## config.mk

```make
export PLATFORM = ihp-sg13g2
export DESIGN_NAME = ifu_fetch
export DESIGN_NICKNAME = d
export VERILOG_FILES = /design/src/rtl/ifu_fetch.sv
export SDC_FILE = /design/constraint.sdc
export NUM_CORES = 1
export LEC_CHECK = 0
export BUFFER_PORTS_ARGS = -buffer_cell sg13g2_buf_4
export CELL_PAD_IN_SITES_DETAIL_PLACEMENT = 1
export CELL_PAD_IN_SITES_GLOBAL_PLACEMENT = 1
export CORE_ASPECT_RATIO = 1.75
export CORE_UTILIZATION = 30
export DETAILED_ROUTE_END_ITERATION = 16
export PLACE_DENSITY = 0.67
export SYNTH_ARGS = -nofsm -noshare
export SYNTH_HDL_FRONTEND = slang
export SYNTH_SLANG_ARGS = --single-unit
```

## constraint.sdc

```tcl
create_clock -name clk -period 7.5 [get_ports clk]
set_input_delay 1.5 -clock clk [delete_from_list [all_inputs] [get_ports clk]]
set_output_delay 1.5 -clock clk [all_outputs]
set_load 0.02 [all_outputs]
```

## src/rtl/ifu_fetch.sv

```systemverilog
// ifu_fetch: instruction fetch front end. Holds the PC, issues word reads
// to a synchronous instruction SRAM (1-cycle read latency), tracks the
// in-flight read, queues returned words in a 2-entry FIFO and presents
// {pc, ins} pairs to decode with a valid/ready handshake. A branch from
// execute flushes all fetched state and issues the target in the same cycle.
//
// Parameters:
//   AW        byte-address width of PC and SRAM address
//   RESET_PC  PC loaded on reset (bits [1:0] must be 0)
// Ports:
//   clk, rst            clock, asynchronous active-high reset
//   ins_a, ins_e        SRAM request address / enable (sampled at posedge)
//   ins                 SRAM read data, valid the cycle after a request
//   branch, branch_pc   redirect request and target (bits [1:0] ignored)
//   ifu_vld, ifu_rdy    handshake to decode
//   ifu_pc, ifu_ins     presented instruction (FIFO head)
// Optional feature macro IFU_PERF_EN adds:
//   perf_fetch          count of accepted instructions (wrapping)
//   perf_flush          count of cycles with branch high (wrapping)

module ifu_fetch #(
    parameter int          AW       = 16,
    parameter logic [AW-1:0] RESET_PC = '0
) (
    input  logic          clk,
    input  logic          rst,
    output logic [AW-1:0] ins_a,
    output logic          ins_e,
    input  logic [31:0]   ins,
    input  logic          branch,
    input  logic [AW-1:0] branch_pc,
    output logic          ifu_vld,
    input  logic          ifu_rdy,
    output logic [AW-1:0] ifu_pc,
    output logic [31:0]   ifu_ins
`ifdef IFU_PERF_EN
    ,
    output logic [31:0]   perf_fetch,
    output logic [15:0]   perf_flush
`endif
);

    logic [AW-1:0] pc;
    logic          inf_vld;
    logic [AW-1:0] inf_pc;
    logic          inf_kill;

    logic [AW-1:0] q_pc  [2];
    logic [31:0]   q_ins [2];
    logic [1:0]    cnt;
    logic          rd_ptr;
    logic          wr_ptr;

    logic          pop;
    logic          push;
    logic [2:0]    pending;
    logic          bpc_unused;

    assign bpc_unused = ^branch_pc[1:0];

    assign pop = ifu_vld & ifu_rdy;

    // Words that will occupy the FIFO after this edge if nothing new issues.
    assign pending = {1'b0, cnt} + {2'b00, inf_vld} - {2'b00, pop};

    assign ins_e = !rst & (branch | (pending < 3'd2));
    assign ins_a = branch ? {branch_pc[AW-1:2], 2'b00} : pc;

    // A branch drops the word arriving this cycle; the redirected request
    // lands after the flush, so it never needs killing.
    assign inf_kill = branch;
    assign push     = inf_vld & !inf_kill;

    assign ifu_vld = (cnt != 2'd0);
    assign ifu_pc  = q_pc[rd_ptr];
    assign ifu_ins = q_ins[rd_ptr];

    always_ff @(posedge clk or posedge rst) begin
        if (rst) begin
            pc      <= RESET_PC;
            inf_vld <= 1'b0;
            inf_pc  <= '0;
            cnt     <= 2'd0;
            rd_ptr  <= 1'b0;
            wr_ptr  <= 1'b0;
            for (int i = 0; i < 2; i++) begin
                q_pc[i]  <= '0;
                q_ins[i] <= '0;
            end
        end else begin
            if (ins_e) begin
                pc <= ins_a + AW'(4);
            end
            inf_vld <= ins_e;
            inf_pc  <= ins_a;
            if (branch) begin
                cnt    <= 2'd0;
                rd_ptr <= 1'b0;
                wr_ptr <= 1'b0;
            end else begin
                if (push) begin
                    q_pc[wr_ptr]  <= inf_pc;
                    q_ins[wr_ptr] <= ins;
                    wr_ptr        <= ~wr_ptr;
                end
                if (pop) begin
                    rd_ptr <= ~rd_ptr;
                end
                cnt <= cnt + {1'b0, push} - {1'b0, pop};
            end
        end
    end

`ifdef IFU_PERF_EN
    always_ff @(posedge clk or posedge rst) begin
        if (rst) begin
            perf_fetch <= '0;
            perf_flush <= '0;
        end else begin
            if (pop) begin
                perf_fetch <= perf_fetch + 32'd1;
            end
            if (branch) begin
                perf_flush <= perf_flush + 16'd1;
            end
        end
    end
`else
    // Performance counters not built.
`endif

endmodule
```

## Word-level counts from Yosys, hierarchy flattened

Index checks and enable logic that the tools add are counted.

| cells by class | value |
|---|---|
| $add $sub $neg | 5 |
| magnitude comparators | 4 |
| muxes and demuxes | 18 |
| bitwise gates (word level) | 9 |
| reductions and logical operators | 7 |

Operators by type and width:

| cell | count |
|---|---|
| 2-to-1 mux 32 bit | 4 |
| 2-to-1 mux 16 bit | 5 |
| bitwise mux 64 bit | 1 |
| bitwise mux 32 bit | 1 |
| demux 32 bit (select 1 bit) | 1 |
| adder 16 x 3 -> 16 bit, second input constant | 1 |
| demux 16 bit (select 1 bit) | 1 |
| nonzero test 2 bit | 3 |
| greater-or-equal comparator 2 bit, second input constant | 2 |
| 2-to-1 mux 1 bit | 4 |
| NOT 1 -> 2 bit | 2 |
| adder 2 x 1 -> 3 bit | 1 |
| bitwise AND 1 bit | 3 |
| < comparator 3 x 2 -> 1 bit, second input constant | 1 |
| NOT 1 bit | 3 |
| subtractor 3 x 1 -> 3 bit | 1 |
| adder 2 x 1 -> 2 bit | 1 |
| zero test 1 bit | 2 |
| < comparator 2 x 1 -> 1 bit, second input constant | 1 |
| 2-to-1 mux 2 bit | 1 |
| AND reduction 2 bit | 1 |
| subtractor 2 x 1 -> 2 bit | 1 |
| logical AND 1 bit | 1 |
| bitwise OR 1 bit | 1 |

| storage, ports and cells | value |
|---|---|
| flip-flop bits (word level) | 133 |
| bits of input ports | 52 |
| output and inout bits | 66 |
| logic and storage cells | 53 |

## Depth between registers and ports, before layout

| depth | value |
|---|---|
| word-level depth | 6 |
| depth in mapped cells | 9 |
| depth with buffers taken out | 5 |

## Least setup slack after synthesis

Ideal clock, no wire load.

| timing | value |
|---|---|
| path kind | input-to-reg |
| start | input rst |
| end | register pc[0] |
| arrival time | 3823 ps |
| data required time | 7380 ps |
| path slack | 3557 ps |
| cell stages on the path | 3 |
| cells stage by stage | inv_1 nand2_1 and2_1 |

| between the ends | value |
|---|---|
| word-level cells in the longest chain between the ends | 2 |

Ends and longest elaborated chain:

| element | RTL line | RTL |
|---|---|---|
| start: declaration | 26 | `input logic rst,` |
| zero test 1 bit (no line) | n/a |  |
| bitwise AND 1 bit | 66 | `assign ins_e = !rst & (branch \| (pending < 3'd2));` |
| end signal: assignment | 92 | `pc <= ins_a + AW'(4);` |
| end: declaration | 43 | `logic [AW-1:0] pc;` |

No other way between the ends.
A chain may end at the register's enable or synchronous reset.

## Final worst setup path

| timing | value |
|---|---|
| start | input branch |
| end | output ins_a[15] |

| between the ends | value |
|---|---|
| word-level cells in the longest chain between the ends | 1 |

Ends and longest elaborated chain:

| element | RTL line | RTL |
|---|---|---|
| start: declaration | 30 | `input logic branch,` |
| 2-to-1 mux 16 bit | 67 | `assign ins_a = branch ? {branch_pc[AW-1:2], 2'b00} : pc;` |
| end: declaration | 27 | `output logic [AW-1:0] ins_a,` |

No other way between the ends.

==> flow_summary_export.csv <==
group,metric,value,unit
run_status,status,"finished, violations left",
run_status,violations,"max-fanout violations",
yosys,synth_comb_area_leader,"multiplexers",
timing,slew_headroom,0.810,
clocking,cts_resized,0,
global_route,grt_max_degree,17,
yosys,synth_fp_nets,479,
route,drt_iter0_markers,169,
final_layout,area_delta_synth_final,29.6,%
critical_path,critPathArrivalTime,2390,ps
clocking,cts.hold.buffers_added,0,
route,routed_wl,20100,um
yosys,synth-simple-area-share,0.0547,
floorplanning,core_area,0.0357,mm2
clocking,clock_path_buffers,3,
timing,drv_fanout,1,
critical_path,crit_required,6000,ps
clocking,cts_buffers,49,
timing,worstMarginPinSlew,476,ps
floorplanning,die_h,286,um
yosys,synthCells,427,
final_layout,final_cell_mix,"mux2_1 (150), dfrbpq_1 (133), buf_4 (115)",
yosys,synth_compound_area_frac,0.0250,
timing,setup_viol,0,
route,drc,0,
final_layout,final_nets,671,
clocking,clockRootBuffer,"buf_8",
timing,grt_setup_unrepaired,"false",
final_layout,layout-drive-gt1-share,0.283,
yosys,yosysSeqAreaShare,0.603,
place,hpwl,15700,um
critical_path,cp-end-kind,"primary output",
global_route,antenna_found_initial,0,
clocking,tritoncts,"built",
floorplanning,die_width,178,um
timing,fmax,0.257,GHz
route,ant_nets,0,
yosys,yosysWarnings,1,
floorplanning,taps,0,
global_route,grt_usage,0.0540,
clocking,cts_setup_buffers,0,
timing,finalCritPeriodShare,0.519,
yosys,synthesis.area,0.0108,mm2
yosys,yosysUniqueCellTypes,32,
yosys,synth-xor-area-share,0.0175,
yosys,synthMuxAreaShare,0.261,
route,viasPerCell,6.11,
route,num_vias,3802,
floorplanning,die-area,0.0511,mm2
timing,hold_viol,0,
critical_path,critPathKind,"in2out",
clocking,cts_sinks,133,
global_route,grt_overflow,0,
clocking,h-tree-depth,5,
flow_run,maxCapViolCount,0,
clocking,insertion_delay,360,ps
timing,slew_viol_final,0,
critical_path,worstPathMaxFanout,8,
final_layout,final_common_cell,"mux2_1",
route,dr.pass1.iters,4,
place,gp_congestion,0.499,
global_route,grt_pass1_vias,4338,
route,wl_per_cell,32.3,um
timing,finClkSkew,7.93,ps
timing,tns,0,ps
yosys,avgSynthCellArea,25.3,um2
power_and_ir_drop,power,0.00252,W
power_and_ir_drop,p_leak,1430,nW
power_and_ir_drop,p_per_area,180,mW/mm2
timing,fin_crit,3890,ps
floorplanning,start_util,0.303,
final_layout,num_antenna_cells,0,
floorplanning,num_io_pins,118,
power_and_ir_drop,irDropWorstVdd,1.51,mV
place,placement.io_buffers,115,
clocking,clkTransAtPathRegs,20,ps
floorplanning,rows,66,
yosys,ys_ff_latch,133,
critical_path,cp-start-kind,"primary input",
min_path,min_path_type,"reg2reg",
global_route,grt_pass1_wl,31000,um
-- where the power goes --
| group | switching [W] | internal, W | total [W] |
|---|---|---|---|
| clock | 0.000255 | 0.000633 | 0.000889 |
| sequential | 0.0000584 | 0.00119 | 0.00124 |
| combinational | 0.000162 | 0.000227 | 0.000389 |
| total | 0.000475 | 0.00205 | 0.00252 |
-- per-stage QoR --
stage                util  area (um2)  worst slack [ps]  hold slack [ps]  std cells
finish              0.393       14000              3610              267        622
global route        0.393       14000              3490              285        622
CTS                 0.393       14000              3580              272        622
detailed placement  0.350       12500              3590              263        568
global placement    0.350       12500              3620              262        568
floorplan               -       10800              3510              252        427
-- Yosys cell counts (all sizes together) --
cell type / number / area share
a22oi: 2 / 0.0020
xnor2: 11 / 0.015
and4: 2 / 0.0030
nor3: 3 / 0.0032
nand4: 3 / 0.0030
inv: 10 / 0.0050
a21oi: 8 / 0.0072
xor2: 2 / 0.0027
nor4: 5 / 0.0060
nor2b: 9 / 0.0079
dfrbpq: 133 / 0.60
buf: 25 / 0.034
nand2b: 2 / 0.0017
nand3: 1 / 0.00084
o21ai: 16 / 0.013
mux2: 155 / 0.26
nand2: 20 / 0.014
nor2: 7 / 0.0047
and3: 4 / 0.0047
and2: 4 / 0.0034
a21o: 2 / 0.0023
or2: 3 / 0.0025
-- critical path, stage by stage --
cell and delay, ps:
buf_4 80, buf_1 140, buf_1 190, o21ai_1 280, buf_4 190
-- worst paths after layout --
check	from	endpoint	slack (ps)	cells after the start
worst max-delay path	branch	ins_a[15]	3610	5
worst min-delay path	pc[0]$_DFFE_PP0P_	pc[0]$_DFFE_PP0P_	270	1
worst max register to register	inf_vld$_DFF_PP0_	q_ins[61]$_DFFE_PP0P_	5500	6
worst min register to register	pc[0]$_DFFE_PP0P_	pc[0]$_DFFE_PP0P_	270	1
max in group asynchronous	rst	q_ins[40]$_DFFE_PP0P_	4850	7
min in group asynchronous	rst	cnt[1]$_DFF_PP0_	1480	2
-- metal layers --
layer	wire, um	track usage	vias to the layer above
Metal5	0	0	-
Metal4	149	0	0
Metal3	8200	0.0791	32
Metal2	11700	0.143	1761
Metal1	-	-	2009
-- kinds of logic after synthesis --
kind of cell              Yosys count
muxes                             155
xor gates and xnor gates           13
buffers and inverters              35
and+or+nand+nor                    63
AOI/OAI and AO/OA                  28
DFF                               133
-- state kept, by name, summed over array words and instances (netlist names) --
| name | cells |
|---|---|
| inf_vld | 1 |
| q_ins | 64 |
| wr_ptr | 1 |
| rd_ptr | 1 |
| cnt | 2 |
| q_pc | 32 |
| inf_pc | 16 |
| pc | 16 |
-- final cells by class --
type,count,area (um2)
inverters,10,54.4
clock inverters,5,27.2
flip-flops and latches,133,6520
multi-input cells,259,3870
clock buffers,49,1500
repair buffers,166,2040
fillers,2292,21700
(Power assumes the default switching activity.)
